`src/rtl/monster_wave_ctrl.sv`:
```
// Wave scheduler for the monster slots: spawns slots with a frame gap, detects kills,
// steps through NUM_WAVES waves and reports level clear. Optional macro: MONSTER_WAVE_ENDLESS_EN.
module monster_wave_ctrl #(
  parameter int NUM_SLOTS       = 3,
  parameter int NUM_WAVES       = 4,
  parameter int PLAY_STATE      = 2,
  parameter int SPAWN_GAP       = 30,
  parameter int WAVE_GAP_FRAMES = 90,
  parameter int SPAWN_X         = 560,
  parameter int SLOT_DX         = 40,
  parameter int BASE_Y          = 120,
  parameter int SLOT_DY         = 120,
  parameter int WAVE_DY         = 16
) (
  input  logic                     frame_clk,
  input  logic                     Reset,
  input  logic [3:0]               game_state,
  input  logic [NUM_SLOTS-1:0]     monster_exist,
  output logic [21*NUM_SLOTS-1:0]  info_monster,
  output logic [NUM_SLOTS-1:0]     monster_respawn,
  output logic [2:0]               wave_num,
  output logic                     wave_done,
  output logic                     all_clear
);

  localparam logic [3:0]  PLAY       = 4'(PLAY_STATE);
  localparam logic [15:0] SPAWN_LAST = 16'(SPAWN_GAP - 1);
  localparam logic [15:0] GAP_LAST   = 16'(WAVE_GAP_FRAMES - 1);
  localparam logic [2:0]  LAST_WAVE  = 3'(NUM_WAVES - 1);
  localparam logic [2:0]  SLOTS      = 3'(NUM_SLOTS);

  typedef enum logic [2:0] {
    IDLE,
    SPAWN,
    ACTIVE,
    WAVE_GAP,
    CLEAR
  } state_t;

  state_t                 state_reg, state_next;
  logic [2:0]             wave_reg, wave_next;
  logic [2:0]             idx_reg, idx_next;
  logic [15:0]            cnt_reg, cnt_next;
  logic [NUM_SLOTS-1:0]   enable_reg, enable_next;
  logic [NUM_SLOTS-1:0]   killed_reg, killed_next;
  logic [NUM_SLOTS-1:0]   respawn_reg, respawn_next;
  logic [19:0]            pos_reg [NUM_SLOTS];
  logic [19:0]            pos_next [NUM_SLOTS];
  logic [1:0]             mask_reg [NUM_SLOTS];
  logic [1:0]             mask_next [NUM_SLOTS];
  logic                   done_reg, done_next;
  logic                   clear_reg, clear_next;

  logic [2:0]             active_n;
  logic [9:0]             slot_x [NUM_SLOTS];
  logic [9:0]             slot_y [NUM_SLOTS];
  logic [NUM_SLOTS-1:0]   in_wave;
  logic [NUM_SLOTS-1:0]   kill_hit;
  logic                   all_killed;
  logic                   abort;

  always_comb begin
    active_n = (wave_reg >= SLOTS - 3'd1) ? SLOTS : wave_reg + 3'd1;
  end

  generate
    for (genvar gi = 0; gi < NUM_SLOTS; gi++) begin : g_slot
      logic [9:0] y_raw;
      assign slot_x[gi]  = 10'(SPAWN_X - SLOT_DX * gi);
      assign y_raw       = 10'(BASE_Y + SLOT_DY * gi + WAVE_DY * int'(wave_reg));
      // Fold positions that would fall off the bottom of the play field back up.
      assign slot_y[gi]  = (y_raw >= 10'd440) ? y_raw - 10'd400 : y_raw;
      assign in_wave[gi] = 3'(gi) < active_n;
      // A slot cannot be killed while masked: exist lags the respawn pulse.
      assign kill_hit[gi] = enable_reg[gi] & ~monster_exist[gi] & (mask_reg[gi] == 2'd0);
      assign info_monster[21*gi +: 21] = enable_reg[gi] ? {1'b1, pos_reg[gi]} : 21'd0;
    end
  endgenerate

  assign all_killed = &(killed_reg | ~in_wave);
  assign abort      = (state_reg != IDLE) && (game_state != PLAY);

  always_comb begin
    state_next   = state_reg;
    wave_next    = wave_reg;
    idx_next     = idx_reg;
    cnt_next     = cnt_reg;
    enable_next  = enable_reg;
    killed_next  = killed_reg;
    respawn_next = '0;
    done_next    = 1'b0;
    clear_next   = clear_reg;
    for (int i = 0; i < NUM_SLOTS; i++) begin
      pos_next[i]  = pos_reg[i];
      mask_next[i] = (mask_reg[i] != 2'd0) ? mask_reg[i] - 2'd1 : 2'd0;
    end

    case (state_reg)
      IDLE: begin
        if (game_state == PLAY) begin
          state_next = SPAWN;
          wave_next  = 3'd0;
          idx_next   = 3'd0;
          cnt_next   = 16'd0;
        end
      end

      SPAWN: begin
        killed_next = killed_reg | kill_hit;
        if (idx_reg == active_n) begin
          state_next = ACTIVE;
        end else begin
          cnt_next = (cnt_reg == SPAWN_LAST) ? 16'd0 : cnt_reg + 16'd1;
          if (cnt_reg == 16'd0) begin
            for (int i = 0; i < NUM_SLOTS; i++) begin
              if (idx_reg == 3'(i)) begin
                enable_next[i]  = 1'b1;
                respawn_next[i] = 1'b1;
                pos_next[i]     = {slot_y[i], slot_x[i]};
                mask_next[i]    = 2'd2;
              end
            end
            idx_next = idx_reg + 3'd1;
          end
        end
      end

      ACTIVE: begin
        if (all_killed) begin
          done_next   = 1'b1;
          enable_next = '0;
          killed_next = '0;
          cnt_next    = 16'd0;
          state_next  = WAVE_GAP;
          for (int i = 0; i < NUM_SLOTS; i++) begin
            pos_next[i] = 20'd0;
          end
        end else begin
          killed_next = killed_reg | kill_hit;
        end
      end

      WAVE_GAP: begin
        if (cnt_reg == GAP_LAST) begin
          idx_next = 3'd0;
          cnt_next = 16'd0;
          if (wave_reg == LAST_WAVE) begin
`ifdef MONSTER_WAVE_ENDLESS_EN
            wave_next  = 3'd0;
            state_next = SPAWN;
`else
            clear_next = 1'b1;
            state_next = CLEAR;
`endif
          end else begin
            wave_next  = wave_reg + 3'd1;
            state_next = SPAWN;
          end
        end else begin
          cnt_next = cnt_reg + 16'd1;
        end
      end

      CLEAR: begin
        enable_next = '0;
      end

      default: begin
        state_next = IDLE;
      end
    endcase

    // Leaving play wins over everything, including a wave completing this frame.
    if (abort) begin
      state_next   = IDLE;
      wave_next    = 3'd0;
      idx_next     = 3'd0;
      cnt_next     = 16'd0;
      enable_next  = '0;
      killed_next  = '0;
      respawn_next = '0;
      done_next    = 1'b0;
      clear_next   = 1'b0;
      for (int i = 0; i < NUM_SLOTS; i++) begin
        pos_next[i]  = 20'd0;
        mask_next[i] = 2'd0;
      end
    end
  end

  always_ff @(posedge frame_clk or negedge Reset) begin
    if (!Reset) begin
      state_reg   <= IDLE;
      wave_reg    <= 3'd0;
      idx_reg     <= 3'd0;
      cnt_reg     <= 16'd0;
      enable_reg  <= '0;
      killed_reg  <= '0;
      respawn_reg <= '0;
      done_reg    <= 1'b0;
      clear_reg   <= 1'b0;
      for (int i = 0; i < NUM_SLOTS; i++) begin
        pos_reg[i]  <= 20'd0;
        mask_reg[i] <= 2'd0;
      end
    end else begin
      state_reg   <= state_next;
      wave_reg    <= wave_next;
      idx_reg     <= idx_next;
      cnt_reg     <= cnt_next;
      enable_reg  <= enable_next;
      killed_reg  <= killed_next;
      respawn_reg <= respawn_next;
      done_reg    <= done_next;
      clear_reg   <= clear_next;
      for (int i = 0; i < NUM_SLOTS; i++) begin
        pos_reg[i]  <= pos_next[i];
        mask_reg[i] <= mask_next[i];
      end
    end
  end

  assign monster_respawn = respawn_reg;
  assign wave_num        = wave_reg;
  assign wave_done       = done_reg;
  assign all_clear       = clear_reg;

endmodule

```
`config.mk`:
```
export PLATFORM = ihp-sg13g2
export DESIGN_NAME = monster_wave_ctrl
export DESIGN_NICKNAME = d
export VERILOG_FILES = /design/src/rtl/monster_wave_ctrl.sv
export SDC_FILE = /design/constraint.sdc
export NUM_CORES = 1
export LEC_CHECK = 0
export ABC_CLOCK_PERIOD_IN_PS = 1850
export BUFFER_PORTS_ARGS = -buffer_cell sg13g2_buf_2
export CAP_MARGIN = 20
export CELL_PAD_IN_SITES_DETAIL_PLACEMENT = 0
export CELL_PAD_IN_SITES_GLOBAL_PLACEMENT = 1
export CORE_ASPECT_RATIO = 1.4
export CORE_UTILIZATION = 43
export CTS_BUF_LIST = sg13g2_buf_2 sg13g2_buf_4 sg13g2_buf_8
export DETAILED_ROUTE_END_ITERATION = 16
export GPL_ROUTABILITY_DRIVEN = 0
export HOLD_SLACK_MARGIN = 0.08
export PLACE_DENSITY = 0.88
export SLEW_MARGIN = 10
export SYNTH_ARGS = -nofsm -noshare
export SYNTH_HDL_FRONTEND = slang
export SYNTH_SLANG_ARGS = --single-unit
```
`constraint.sdc`:
```
create_clock -name frame_clk -period 1.85 [get_ports frame_clk]
set_input_delay 0.4625 -clock frame_clk [delete_from_list [all_inputs] [get_ports frame_clk]]
set_output_delay 0.4625 -clock frame_clk [all_outputs]
set_load 0.05 [all_outputs]
```
# == Yosys cells after proc, flatten, opt, wreduce, memory -nomap -nowiden ==
# Index checks and enable logic that the tools add are counted.
# totals
output_inout_bits,71
wordCells,176
register_bits,102
input_bits,9
# op_classes
eq_ne,23
bitwise_logic,12
n_reduce_logical,31
order_cmp,7
mux,74
n_addsub,12
# ops
operator,n
$mux 60,4
$pmux 60 s2,1
$mux 16,6
$mux 3,25
$pmux 16 s4,1
$mux 21,3
$mux 20,3
$reduce_and 5->1,8
$mux 10,3
$ne 3x3->1 const B,10
$mux 6,4
$pmux 3 s3,2
$add 16x1->16 const B,1
$eq 16x5->1 const B,1
$eq 16x7->1 const B,1
$logic_not 16->1,1
$pmux 3 s5,1
$mux 1,13
$eq 3x2->1 const B,4
$mux 2,6
$pmux 3 s2,2
$reduce_bool 2->1,6
$add 9x7->10 const A,1
$ge 10x9->1 const B,1
30 further kinds,51

# == Logic depth before layout (Yosys ltp) ==
# Gate-level depths: netlist (run 1).
# logic_depth
depth_word,9
mapped_depth,10
mapped_depth_nobuf,7

# == Worst setup path after synthesis (run 1) ==
# OpenSTA, ideal clock, no wires.
# synth_path
kind,register to output
start,reg enable_reg[2]
end,out info_monster[48]
stages_incl_launch_ff,4
setup_slack_ps,261
t_arrival_ps,1127
path_buffers,1
required_time_ps,1387
path_cell_list,dfrbpq_1 -> inv_1 -> nor2_1 -> buf_1
# synth_via
elab_chain_len,1
# synth_rtl
element,line,text
start: declaration,44,"logic [NUM_SLOTS-1:0] enable_reg, enable_next;"
start signal: assignment,211,enable_reg <= enable_next;
$mux 21,76,"assign info_monster[21*gi +: 21] = enable_reg[gi] ? {1'b1, pos_reg[gi]} : 21'd0;"
end: declaration,19,"output logic [21*NUM_SLOTS-1:0] info_monster,"
# Every way passes these cells.

# == Worst setup path after layout (run 1) ==
# layout_path
start,"reg wave_reg[0], in the netlist wave_num[0]"
end,reg pos_reg[36] (netlist bit)
# layout_via
elab_chain_len,8
word_cells_on_any_way,22
cone_classes,add/sub (3); order compare (5); eq/ne (3); mux (7); bitwise (2); reduce/logical (2)
# layout_rtl
element,line,text
start: declaration,41,"logic [2:0] wave_reg, wave_next;"
start signal: assignment,208,wave_reg <= wave_next;
"$add 8x7->9, or another cell as far along",70,assign y_raw = 10'(BASE_Y + SLOT_DY * gi + WAVE_DY * int'(wave_reg));
"$sub 9x9->10, or another cell as far along",72,assign slot_y[gi] = (y_raw >= 10'd440) ? y_raw - 10'd400 : y_raw;
"$mux 10, or another cell as far along",72,
$mux 20 or $not 3->3 (tied branches),"116, 80",
$mux 60 or $or 3x3->3 (tied branches),"114, 80",
$mux 60 or $reduce_and 3->1 (tied branches),"110, 80",
$pmux 60 s2 or $ne 3x3->1 (tied branches),-,
$mux 60 or $reduce_and 5->1 (tied branches),-,
end signal: indexed assignment,217,pos_reg[i] <= pos_next[i];
end: declaration,47,logic [19:0] pos_reg [NUM_SLOTS];
# Parallel ways exist; a longest one is shown, timed or not. The select of a mux whose other input is x is not followed.
# A chain may end at the register's enable or synchronous reset.

==> results.md, run 1 <==
- The run finished, with violations left.
- The final reports fail on fanout limit.
- The synthesized area is 6150 µm².
- The largest net degree at the start of global routing is 17.
- STA puts the critical path data arrival time at 1.62 ns.
- The clock net in this run drives a total of 59 sinks.
- The clock passes through at most 2 buffers.
- The worst hold slack across all endpoints is 0.270 ns.
- The starting density of the core is 43.6%.
- The first routing iteration left 221 violations.
- The initial antenna violation count is 0.
- The headroom to the max-slew limit is 86.6%.
- Dividing the synthesized area by the synthesized cell count gives 14.4 µm².
- The smallest clock period supported by the final layout is computed as 1.53 ns.
- The H-tree was split into 4 levels.
- The total count of hold-check failures in the final report is 0.
- Of the cells placed in the final design, the portion with a size suffix greater than 1 is 14.5%.
- The number of buffers and inverters on the critical path is 1.
- Measured along the y axis, the die boundary spans 176 µm.
- After detailed routing, the number of remaining DRC violations is 0.
- The global-route wire length before repair is 19.8 mm.
- After synthesis, flip-flops and latches occupy 47.0% of the total area.
- Across the VDD grid, the largest voltage drop is 4.00 mV.
- The number of antenna diodes in the final layout is 0.
- For the pin with the worst max-slew slack, the measured transition is 0.337 ns.
- The number of synthesized register bits is 59.
- Setup repair after global routing left no endpoint under its margin.
- The largest driver fanout on the critical path is 6.
- The critical path is of the reg2reg type.
- The post-detailed-route via-to-cell ratio is 6.03.
- The detail route stage leaves a number of antenna-violating nets equal to 0.
- 80 I/O pins were placed.
- The final route contains 3032 vias.
- Among cell families on the critical path, the largest total delay comes from simple AND/OR/NAND/NOR gates.
- The clock root buffer is sg13g2_buf_8.
- The register with the most flip-flops in the layout has 17 of them.
- For this run, the post-layout net count is 509.
- The Yosys warning count is 1.
- The total half-perimeter wirelength after legalization and detailed placement is 9.84 mm.
- Once the clock tree was built, the setup fixing pass inserted 0 buffers.
- The number of distinct standard cells referenced by the synthesized netlist is 36.
- The final setup violation count is 0.
- The number of global-route vias before repair is 2996.
- The core footprint is 14100 µm².
- The tool flagged a number of max-cap violations equal to 0.
- The die covers 24000 µm².
- The total count of max-transition violations in the final report was 0.
- The number of gates given a new drive strength after cts is 0.
- Measured along the x axis, the die boundary spans 136 µm.
- The clock reaches the later pin of the worst-skew pair after 0.23 ns.
- The power after layout is 3.51 mW.
- TritonCTS built the clock tree.
- The total routed wirelength is 12.5 mm.
- Dividing the detail-routed wire length by the instance count gives 24.8 µm.
- The clock-pin transition on the worst setup and hold timing paths is 0.03 ns.
- The most common cell type on the critical path is sg13g2_o21ai_1.
- In the finished design, the share of the clock period the worst path needs comes to 82.7%.
- Across the placement rows, the number of tap cells is 0.
- The standard cell with the maximum stage delay on the critical path is sg13g2_nor3_1.
- The static leakage is 472 nW.
- In this run the worst hold path is classified as reg2reg.
- The max-fanout violation count was 1.
- The number of detailed-routing iterations run before antenna repair is 4.
- Walking the worst path, the cells encountered are buf_1 > nor3_1 > a21oi_1 > and4_1 > nand2b_1 > o21ai_1 > nand2_1 > o21ai_1.
- The peak clock frequency supported by timing is 653 MHz.
- The number of placement rows is 37.
- The count of port buffers added during placement is 44.
- Data on the critical path is required at its endpoint by 1.94 ns.
- Once layout is complete, the utilization of the core stands at 49.8%.
- The cell count after synthesis came out at 428.
- Compared with the post-synthesis result, the final layout area differs by 14.2%.
- The critical path launch point type is a flip-flop.
- The largest single stage delay on the critical path is 0.30 ns.
- The power per unit of standard cell area is 500 nW/µm².
- For this run the aggregate overflow at the end of global routing stands at 0.
- The clock arrives with 0.00705 ns of skew.
- The CTS buffer count is 17.
- The kind of end point of the critical path is a flip-flop.
- The post-route setup TNS is 0 ns.
- The quantity of hold-fixing buffers added after cts is 0.
- Across every metal layer, demand over resource in global routing totals 7.38%.
==> synthesized netlist by cell type, drive strengths merged <==
cell type | instances | area, µm²
tielo | 1 | 7.26
a22oi | 5 | 54.2
and4 | 1 | 14.5
nor2b | 12 | 109
dfrbpq | 59 | 2890
nor4 | 8 | 120
and2 | 20 | 181
a21oi | 37 | 341
buf | 55 | 437
nand3 | 19 | 172
nand2 | 43 | 316
a21o | 7 | 88.9
nand3b | 3 | 38.1
or4 | 4 | 58.1
nand2b | 13 | 118
mux2 | 1 | 18.1
or2 | 6 | 54.4
nor3 | 8 | 79.8
nor2 | 40 | 294
and3 | 4 | 50.8
nand4 | 6 | 65.3
xnor2 | 3 | 43.5
o21ai | 47 | 426
a221oi | 2 | 29.0
inv | 23 | 127
xor2 | 1 | 14.5
==> cell type report <==
type / instances / area (µm²)
Clock inverter: 5 / 27.2
Fill cell: 839 / 7070
Timing Repair Buffer: 74 / 637
Inverter: 23 / 127
Tie cell: 35 / 254
Clock buffer: 17 / 401
Multi-Input combinational cell: 290 / 2690
Sequential cell: 59 / 2890
==> power breakdown <==
part	switching (mW)	internal [mW]
Sequential	0.0582	1.86
Combinational	0.408	0.147
Clock	0.366	0.674
Total	0.832	2.68
==> through the flow <==
stage,cells,instance area [µm²],setup slack (ns)
after detailed placement,481,6600,0.121
after CTS,503,7020,0.296
after global routing,503,7020,0.0883
final,503,7020,0.319
after global placement,481,6600,0.158
after floorplan,462,6400,0.261
==> worst paths after layout <==
kind	cells past startpoint	startpoint	slack, ns	endpoint
hold reg to reg	1	pos_reg[37]$_DFFE_PN0P_	0.27	pos_reg[37]$_DFFE_PN0P_
max in group asynchronous	3	Reset	0.88	pos_reg[37]$_DFFE_PN0P_
min in group asynchronous	1	Reset	0.51	wave_num[1]$_DFFE_PN0P_
setup reg to reg	8	wave_num[0]$_DFFE_PN0P_	0.32	pos_reg[36]$_DFFE_PN0P_
setup / recovery	8	wave_num[0]$_DFFE_PN0P_	0.32	pos_reg[36]$_DFFE_PN0P_
hold / removal	1	pos_reg[37]$_DFFE_PN0P_	0.27	pos_reg[37]$_DFFE_PN0P_
==> cells by family after synthesis <==
logic type / synth area share (%)
multiplexers: 0.295
other: 0.118
XOR/XNOR: 0.944
buffers and inverters: 9.18
AO/OA/AOI/OAI: 15.3
flip-flops: 47.0
AND/OR/NAND/NOR: 27.2
==> per-layer routing <==
metal   part of all wire [%]  wire length (µm)  GRT usage (%)
Metal2                    57              7120           20.7
Metal3                    38              4690           9.53
Metal4                   5.3               667          0.435
Metal5                     0                 0              0
==> cell usage in the layout, fill, tap and decap left out, drive strengths merged <==
cell and count:
mux2 1, and2 20, nor2b 12, a221oi 2, and3 4, inv 28, a21oi 37, dfrbpq 59
a22oi 5, nand2 43, tielo 35, xnor2 3, buf 91, and4 1, or2 6, nand4 6
o21ai 47, nor4 8, nand2b 13, nor3 8, xor2 1, nand3b 3, nand3 19, nor2 40
or4 4, a21o 7
No activity file was read; power rests on OpenSTA's default activity.
==> inputs of run 2 (changes only) <==
--- a/config.mk
+++ b/config.mk
@@ -5,7 +5,7 @@
 export SDC_FILE = /design/constraint.sdc
 export NUM_CORES = 1
 export LEC_CHECK = 0
-export ABC_CLOCK_PERIOD_IN_PS = 1850
+export ABC_CLOCK_PERIOD_IN_PS = 1550
 export BUFFER_PORTS_ARGS = -buffer_cell sg13g2_buf_2
 export CAP_MARGIN = 20
 export CELL_PAD_IN_SITES_DETAIL_PLACEMENT = 0
==> constraint.sdc (replaced) <==
create_clock -name frame_clk -period 1.55 [get_ports frame_clk]
set_input_delay 0.3875 -clock frame_clk [delete_from_list [all_inputs] [get_ports frame_clk]]
set_output_delay 0.3875 -clock frame_clk [all_outputs]
set_load 0.05 [all_outputs]
==> run 2 against run 1 <==
Compared with the run above: the run still ends with fanout limit unresolved; largest power group unchanged; register-to-register slack got worse by 0.19 ns; sequential share of layout area down 1.8 points; design area grew 4.6%; die area is the same; combinational power increased by 24%; global-route usage rose by 0.16 points; setup slack worse by 0.19 ns; clock power rose by 19%; clock skew down 0.0011 ns; worst hold slack better by 0.0019 ns; count of clock-buffer cells in the layout did not move.
==> results.md, run 2 (synthesis gave the netlist of run 1 again) <==
- Result of the run: finished with violations (unchanged).
- Violations in the final reports: fanout limit (unchanged).
- The clock insertion delay at the later pin of the skew report was 0.22 ns (was 0.23 ns).
- The portion of total power attributed to the clock network is 29.4% (was 29.6%).
- The switching power came to 1.01 mW (was 0.832 mW).
- The post-detailed-route count of antenna-violating nets is 0 (unchanged).
- The global-route wire length before repair is 20.1 mm (was 19.8 mm).
- The power after layout was 4.23 mW (was 3.51 mW).
- The total of max-cap violations is 0 (unchanged).
- The kind of end point of the critical path was a flip-flop (unchanged).
- The largest net degree at the start of global routing came to 17 (unchanged).
- The largest driver fanout on the critical path is 6 (unchanged).
- The remaining global-route overflow came to 0 (unchanged).
- The number of nets in the layout is 546 (was 509).
- The number of placement rows is 37 (unchanged).
- The most common cell after layout, fill and taps aside is sg13g2_dfrbpq_1 (unchanged).
- The number of cells on the worst hold path is 1 (unchanged).
- The fraction of layout cells with a size suffix above 1 is 16.7% (was 14.5%).
- The measured slew at the worst slew-check pin was 0.366 ns (was 0.337 ns).
- The headroom to the max-slew limit came to 85.4% (was 86.6%).
- The power per unit of standard cell area was 575 nW/µm² (was 500 nW/µm²).
- The I/O pin total is 80 (unchanged).
- The horizontal die dimension is 136 µm (unchanged).
- The total number of vias is 3151 (was 3032).
- The combined area of the multi-input logic cells is 2700 µm² (was 2690 µm²).
- The capture endpoint of the worst hold path is pos_reg[37]$_DFFE_PN0P_ (unchanged).
- The core footprint is 14100 µm² (unchanged).
- The total routed wirelength came to 12.7 mm (was 12.5 mm).
- The area overhead of the layout relative to synthesis is 19.5% (was 14.2%).
- The launch instance of the worst min-delay path is pos_reg[37]$_DFFE_PN0P_ (unchanged).
- The storage element area is 2890 µm² (about the same).
- The worst min-delay path class was reg2reg (unchanged).
- The worst hold slack across all endpoints came to 0.272 ns (was 0.270 ns).
- The critical path start-end classification is reg2reg (unchanged).
- The global routing usage summed across all routing layers is 7.54% (was 7.38%).
- The number of sinks on the clock net came to 59 (unchanged).
- The clock tree skew after final layout came to 0.00596 ns (was 0.00705 ns).
- The quantity of hold-fixing buffers added after cts is 0 (unchanged).
- The clock root buffer is sg13g2_buf_8 (unchanged).
- The length in cells of the worst reg-to-reg path is 7 (was 8).
- The power share of the sequential group is 54.2% (was 54.6%).
- The minimum setup slack after placement came to -0.0234 ns (was 0.121 ns).
- The part of the power in combinational logic is 16.3% (was 15.8%).
- The overall die area was 24000 µm² (unchanged).
- The max-fanout violation count is 1 (unchanged).
- The minimum period implied by the final worst setup slack came to 1.43 ns (was 1.53 ns).
- The setup slack of the worst register-to-register path is 0.12 ns (was 0.32 ns).
- Unrepaired setup endpoints after global routing: no (unchanged).
- The critical path launch point type is a flip-flop (unchanged).
- Most frequent cells in the layout: 57 x sg13g2_dfrbpq_1, 54 x sg13g2_buf_2, 52 x sg13g2_buf_1, 47 x sg13g2_o21ai_1 (was 59 x sg13g2_dfrbpq_1, 47 x sg13g2_o21ai_1, 46 x sg13g2_buf_2, 42 x sg13g2_nand2_1, 39 x sg13g2_nor2_1).
- The total half-perimeter wirelength after legalization and detailed placement is 10.3 mm (was 9.84 mm).
- The share of total power consumed by net switching is 23.9% (was 23.7%).
- The die extent in y is 176 µm (unchanged).
- The static leakage is 455 nW (was 472 nW).
- The peak clock frequency supported by timing came to 702 MHz (was 653 MHz).
- The number of fillers in the final layout was 845 (was 839).
- The signal arrival time at the worst endpoint is 1.53 ns (was 1.62 ns).
- The tapcell count came to 0 (unchanged).
- The number of DRC violations after detailed-routing iteration 0 is 257 (was 221).
- The number of buffers on the longest clock path came to 2 (unchanged).
- The number of global-route vias before repair was 3125 (was 2996).
- The CTS tree is done (unchanged).
- The total count of hold-check failures in the final report is 0 (unchanged).
- The count of antenna diodes in the layout came to 0 (unchanged).
- The number of flip-flops in the largest register came to 17 (unchanged).
- The maximum level of the CTS H-tree came to 4 (unchanged).
- The endpoint of the most critical register-to-register path is pos_reg[16]$_DFFE_PN0P_ (was pos_reg[36]$_DFFE_PN0P_).
- The start of the worst register-to-register path is cnt_reg[1]$_DFFE_PN0P_ (was wave_num[0]$_DFFE_PN0P_).
- The total count of max-transition violations in the final report is 0 (unchanged).
- The final setup violation count came to 0 (unchanged).
- The fraction of the cycle the final worst path needs came to 92.0% (was 82.7%).
- The setup slack after layout is 0.125 ns (was 0.319 ns).
- The post-detailed-route via-to-cell ratio is 5.84 (was 6.03).
- The starting density of the core was 43.6% (unchanged).
- The count of port buffers added during placement is 44 (unchanged).
- The CTS buffer count is 17 (unchanged).
- The routed length per instance is 23.6 µm (was 24.8 µm).
- The worst ir drop on vdd is 6.31 mV (was 4.00 mV).
- The internal power summed over all cells is 3.22 mW (was 2.68 mW).
- The number of detailed-routing iterations run before antenna repair is 4 (unchanged).
- The initial antenna violation count is 0 (unchanged).
- The data required time at the worst endpoint was 1.66 ns (was 1.94 ns).
- The clock-pin transition on the worst setup and hold timing paths came to 0.03 ns (about the same).
- The number of design rule violations left after detail routing is 0 (unchanged).
## run 2: cell count changes in the layout (fill, tap and decap cells not counted), sizes merged
cell | before | now
buf | 91 | 128
## run 2: cell type report
class	count	share of cell area, %
sequential	59	39.4
clock buffer	17	5.46
timing repair buffer	111	12.9
inverter	23	1.73
clock inverter	5	0.370
tie	35	3.46
multi-input combinational	290	36.7
## run 2: power by group through the flow
| stage | combinational, mW | clock [mW] | sequential, mW |
|---|---|---|---|
| 4_1_cts | 0.675 | 1.27 | 2.29 |
| 5_1_grt | 0.747 | 1.33 | 2.31 |
| 6_report | 0.690 | 1.24 | 2.29 |
| 3_5_place_dp | 0.673 | 0 | 2.31 |
| 3_3_place_gp | 0.663 | 0 | 2.31 |
| 2_1_floorplan | 0.514 | 0 | 2.31 |
## run 2: timing repair
item                       4_1_cts  5_1_grt
setup buffers                    0        7
resized for setup                0        7
setup endpoints to repair        0       12
## run 2: worst max-delay path, stage by stage (launching register included)
cell and delay, ns:
sg13g2_dfrbpq_2 0.21, sg13g2_or4_1 0.24, sg13g2_nor4_2 0.21, sg13g2_nand3_1 0.19, sg13g2_o21ai_1 0.16, sg13g2_o21ai_1 0.07
sg13g2_buf_2 0.12, sg13g2_a21o_1 0.12
## run 2: through the flow
step | area [µm²] | std cells | util, % | TNS (ns)
global placement | 6850 | 511 | 48.6 | 0
detailed placement | 6850 | 511 | 48.6 | -0.0459
CTS | 7270 | 533 | 51.6 | 0
global route | 7350 | 540 | 52.1 | 0
finish | 7350 | 540 | 52.1 | 0
floorplan | 6400 | 462 | - | 0
## run 2: how the worst max path moves through the flow
| stage | startpoint | endpoint | slack (ns) | cells past startpoint |
|---|---|---|---|---|
| 2_1_floorplan | enable_reg[2]$_DFFE_PN0P_ | info_monster[48] | 0.04 | 3 |
| 3_3_place_gp | game_state[1] | pos_reg[57]$_DFFE_PN0P_ | 0.009 | 8 |
| 3_5_place_dp | game_state[1] | pos_reg[55]$_DFFE_PN0P_ | -0.02 | 8 |
| 4_1_cts | cnt_reg[2]$_DFFE_PN0P_ | pos_reg[55]$_DFFE_PN0P_ | 0.1 | 7 |
| 5_1_grt | cnt_reg[4]$_DFFE_PN0P_ | wave_num[0]$_DFFE_PN0P_ | 0.003 | 9 |
| 6_report | cnt_reg[1]$_DFFE_PN0P_ | pos_reg[16]$_DFFE_PN0P_ | 0.12 | 7 |
## run 2: metal layers
layer   up-vias  wire, µm  GRT usage [%]  share of wire (%)
Metal4        0       451          0.359                3.5
Metal1     1645         -              -                  -
Metal3       71      4750           9.95                 37
Metal2     1435      7510           21.0                 59
Metal5        -         0              0                  0
==> inputs of run 3 (changes only) <==
--- a/config.mk
+++ b/config.mk
@@ -8,11 +8,10 @@
 export ABC_CLOCK_PERIOD_IN_PS = 1550
 export BUFFER_PORTS_ARGS = -buffer_cell sg13g2_buf_2
 export CAP_MARGIN = 20
-export CELL_PAD_IN_SITES_DETAIL_PLACEMENT = 0
+export CELL_PAD_IN_SITES_DETAIL_PLACEMENT = 1
 export CELL_PAD_IN_SITES_GLOBAL_PLACEMENT = 1
 export CORE_ASPECT_RATIO = 1.4
 export CORE_UTILIZATION = 43
-export CTS_BUF_LIST = sg13g2_buf_2 sg13g2_buf_4 sg13g2_buf_8
 export DETAILED_ROUTE_END_ITERATION = 16
 export GPL_ROUTABILITY_DRIVEN = 0
 export HOLD_SLACK_MARGIN = 0.08
==> run 3 against run 2 <==
Compared with the run above: the flow still finishes with violations (fanout limit); count of clock-buffer cells in the layout unchanged; critical path depth increased by 1; worst hold slack improved by 0.0023 ns; global-route usage increased by 1.6 points; routed wire length increased by 25%; largest power group unchanged; highest routed layer is now Metal5.
==> results.md, run 3 (synthesis gave the netlist of run 1 again) <==
- The clock insertion delay at the later pin of the skew report is 0.29 ns (was 0.22 ns).
- The worst ir drop on vdd is 7.62 mV (was 6.31 mV).
- The setup slack after layout came to 0.0876 ns (was 0.125 ns).
- The count of port buffers added during placement is 44 (unchanged).
- The minimum period implied by the final worst setup slack is 1.46 ns (was 1.43 ns).
- The number of detailed-routing iterations run before antenna repair was 4 (unchanged).
- The critical path launch point type is a flip-flop (unchanged).
- The data required time at the worst endpoint is 1.73 ns (was 1.66 ns).
- The routed length per instance is 29.4 µm (was 23.6 µm).
- The post-placement cell area is 6850 µm² (unchanged).
- The number of cells on the worst hold path is 1 (unchanged).
- The kind of end point of the critical path is a flip-flop (unchanged).
- The total of max-cap violations is 0 (unchanged).
- The critical path start-end classification is reg2reg (unchanged).
- The standard cell with the maximum stage delay on the critical path is sg13g2_nor4_2 (was sg13g2_or4_1).
- The remaining global-route overflow came to 0 (unchanged).
- The total count of max-transition violations in the final report is 0 (unchanged).
- The area overhead of the layout relative to synthesis is 25.7% (was 19.5%).
- The core footprint is 14100 µm² (unchanged).
- The global routing usage summed across all routing layers was 9.18% (was 7.54%).
- The number of flip-flops in the largest register was 17 (unchanged).
- The CTS buffer count came to 17 (unchanged).
- The clock tree skew after final layout was 0.0102 ns (was 0.00596 ns).
- The number of nets in the layout is 548 (was 546).
- The launch instance of the worst min-delay path is pos_reg[37]$_DFFE_PN0P_ (unchanged).
- The clock root buffer is sg13g2_buf_8 (unchanged).
- Violations in the final reports: fanout limit (unchanged).
- The peak clock frequency supported by timing is 684 MHz (was 702 MHz).
- The total Metal4 wirelength after detailed routing is 909 µm (was 451 µm).
- The dominant delay contributor by cell family on the critical path is simple AND/OR/NAND/NOR gates (unchanged).
- The number of DRC violations after detailed-routing iteration 0 is 272 (was 257).
- The I/O pin total came to 80 (unchanged).
- The tapcell count is 0 (unchanged).
- The stage delay of the slowest cell on the critical path is 0.23 ns (was 0.24 ns).
- The total half-perimeter wirelength after legalization and detailed placement came to 11.5 mm (was 10.3 mm).
- The largest driver fanout on the critical path came to 7 (was 6).
- The headroom to the max-slew limit was 84.0% (was 85.4%).
- The starting density of the core was 43.6% (unchanged).
- The count of antenna diodes in the layout is 0 (unchanged).
- The fraction of the cycle the final worst path needs came to 94.3% (was 92.0%).
- Most frequent cells in the layout: 56 x sg13g2_dfrbpq_1, 55 x sg13g2_buf_2, 53 x sg13g2_buf_1, 47 x sg13g2_o21ai_1, 40 x sg13g2_nand2_1 (was 57 x sg13g2_dfrbpq_1, 54 x sg13g2_buf_2, 52 x sg13g2_buf_1, 47 x sg13g2_o21ai_1).
- The number of placement rows is 37 (unchanged).
- The number of buffers on the longest clock path is 2 (unchanged).
- The horizontal die dimension is 136 µm (unchanged).
- The capture endpoint of the worst hold path is pos_reg[37]$_DFFE_PN0P_ (unchanged).
- The overall die area is 24000 µm² (unchanged).
- The static leakage is 388 nW (was 455 nW).
- The largest net degree at the start of global routing is 17 (unchanged).
- The post-route setup TNS is 0 ns (unchanged).
- The most common cell after layout, fill and taps aside is sg13g2_dfrbpq_1 (unchanged).
- The wire length on Metal2 came to 9.55 mm (was 7.51 mm).
- The minimum setup slack after placement is -0.0282 ns (was -0.0234 ns).
- The maximum level of the CTS H-tree was 4 (unchanged).
- The number of global-route vias before repair is 3403 (was 3125).
- The signal arrival time at the worst endpoint was 1.64 ns (was 1.53 ns).
- The start of the worst register-to-register path is cnt_reg[9]$_DFFE_PN0P_ (was cnt_reg[1]$_DFFE_PN0P_).
- The final core utilization was 54.8% (was 52.1%).
- The worst min-delay path class is reg2reg (unchanged).
- The global-route wire length before repair is 24.5 mm (was 20.1 mm).
- Result of the run: finished with violations (unchanged).
- The die extent in y is 176 µm (unchanged).
- The max-fanout violation count is 1 (unchanged).
- The total count of hold-check failures in the final report was 0 (unchanged).
- The routed length on Metal3 is 5.41 mm (was 4.75 mm).
- The clock-pin transition on the worst setup and hold timing paths is 0.03 ns (about the same).
- Unrepaired setup endpoints after global routing: yes (was no).
- The CTS tree is done (unchanged).
- The initial antenna violation count is 0 (unchanged).
- The post-detailed-route count of antenna-violating nets came to 0 (unchanged).
- The measured slew at the worst slew-check pin is 0.402 ns (was 0.366 ns).
- The quantity of hold-fixing buffers added after cts is 0 (unchanged).
- The total routed wirelength is 15.9 mm (was 12.7 mm).
- Cells along the critical path: or4_1 > nor4_2 > nand3_1 > buf_2 > o21ai_1 > o21ai_1 > buf_2 > a21o_1 (was or4_1 > nor4_2 > nand3_1 > o21ai_1 > o21ai_1 > buf_2 > a21o_1).
- The length in cells of the worst reg-to-reg path came to 8 (was 7).
- The setup slack of the worst register-to-register path is 0.09 ns (was 0.12 ns).
- The number of sinks on the clock net was 59 (unchanged).
- The total number of vias came to 3428 (was 3151).
- The endpoint of the most critical register-to-register path is pos_reg[15]$_DFFE_PN0P_ (was pos_reg[16]$_DFFE_PN0P_).
- The fraction of layout cells with a size suffix above 1 is 17.5% (was 16.7%).
- The power per unit of standard cell area is 670 nW/µm² (was 575 nW/µm²).
- The final non-filler cell area came to 7730 µm² (was 7350 µm²).
- The post-detailed-route via-to-cell ratio was 6.32 (was 5.84).
- The worst path buffer plus inverter count is 2 (was 1).
- The number of design rule violations left after detail routing came to 0 (unchanged).
- The final setup violation count is 0 (unchanged).
-- run 3: changes by cell type in the layout (fill, tap and decap cells not counted), sizes merged --
cell | previous run | this run
buf | 128 | 130
-- run 3: final cells by class --
| cell class | count | area, µm² |
|---|---|---|
| Clock buffer | 17 | 749 |
| Clock inverter | 5 | 27.2 |
| Sequential cell | 59 | 2900 |
| Timing Repair Buffer | 113 | 965 |
| Fill cell | 974 | 6370 |
| Inverter | 23 | 127 |
| Multi-Input combinational cell | 290 | 2710 |
| Tie cell | 35 | 254 |
-- run 3: worst max path at each step --
stage,startpoint,end,slack [ns],cells past startpoint
after floorplan,enable_reg[2]$_DFFE_PN0P_,info_monster[48],0.04,3
after CTS,cnt_reg[2]$_DFFE_PN0P_,pos_reg[55]$_DFFE_PN0P_,0.05,6
after global placement,game_state[1],pos_reg[57]$_DFFE_PN0P_,0.009,8
final,cnt_reg[9]$_DFFE_PN0P_,pos_reg[15]$_DFFE_PN0P_,0.09,8
after detailed placement,game_state[1],cnt_reg[15]$_DFFE_PN0P_,-0.03,9
after global routing,wave_num[0]$_DFFE_PN0P_,cnt_reg[2]$_DFFE_PN0P_,-0.04,9
-- run 3: metrics by stage --
step           hold slack (ns)  power, mW  std cells
6_report                 0.274       5.18        542
5_1_grt                  0.248       5.34        542
4_1_cts                  0.252       5.16        534
3_5_place_dp             0.267       3.00        511
3_3_place_gp             0.263       2.97        511
2_1_floorplan            0.253       2.83        462
-- run 3: layer usage --
metal,vias up,track usage (%),part of all wire [%]
Metal1,1648,-,-
Metal2,1634,26.8,60
Metal3,140,11.0,34
Metal4,6,0.605,5.7
Metal5,-,0,0.30
-- run 3: report_power, final --
| group | total, mW | internal [mW] | switching, mW |
|---|---|---|---|
| clock network | 2.14 | 1.55 | 0.585 |
| logic | 0.744 | 0.205 | 0.539 |
| registers | 2.30 | 2.22 | 0.0823 |
-- run 3: repair_timing --
action / in CTS / in global routing
setup endpoints to repair: 1 / 24
pin swaps: 0 / 13
setup buffers: 1 / 8
gates resized for setup: 0 / 10
cloned: 0 / 0
-- run 3: worst reg2reg max path: stages, from the launching register on --
cell and delay (ns):
sg13g2_dfrbpq_1 0.22, sg13g2_or4_1 0.20, sg13g2_nor4_2 0.23, sg13g2_nand3_1 0.12
sg13g2_buf_2 0.12, sg13g2_o21ai_1 0.12, sg13g2_o21ai_1 0.08, sg13g2_buf_2 0.13
sg13g2_a21o_1 0.12
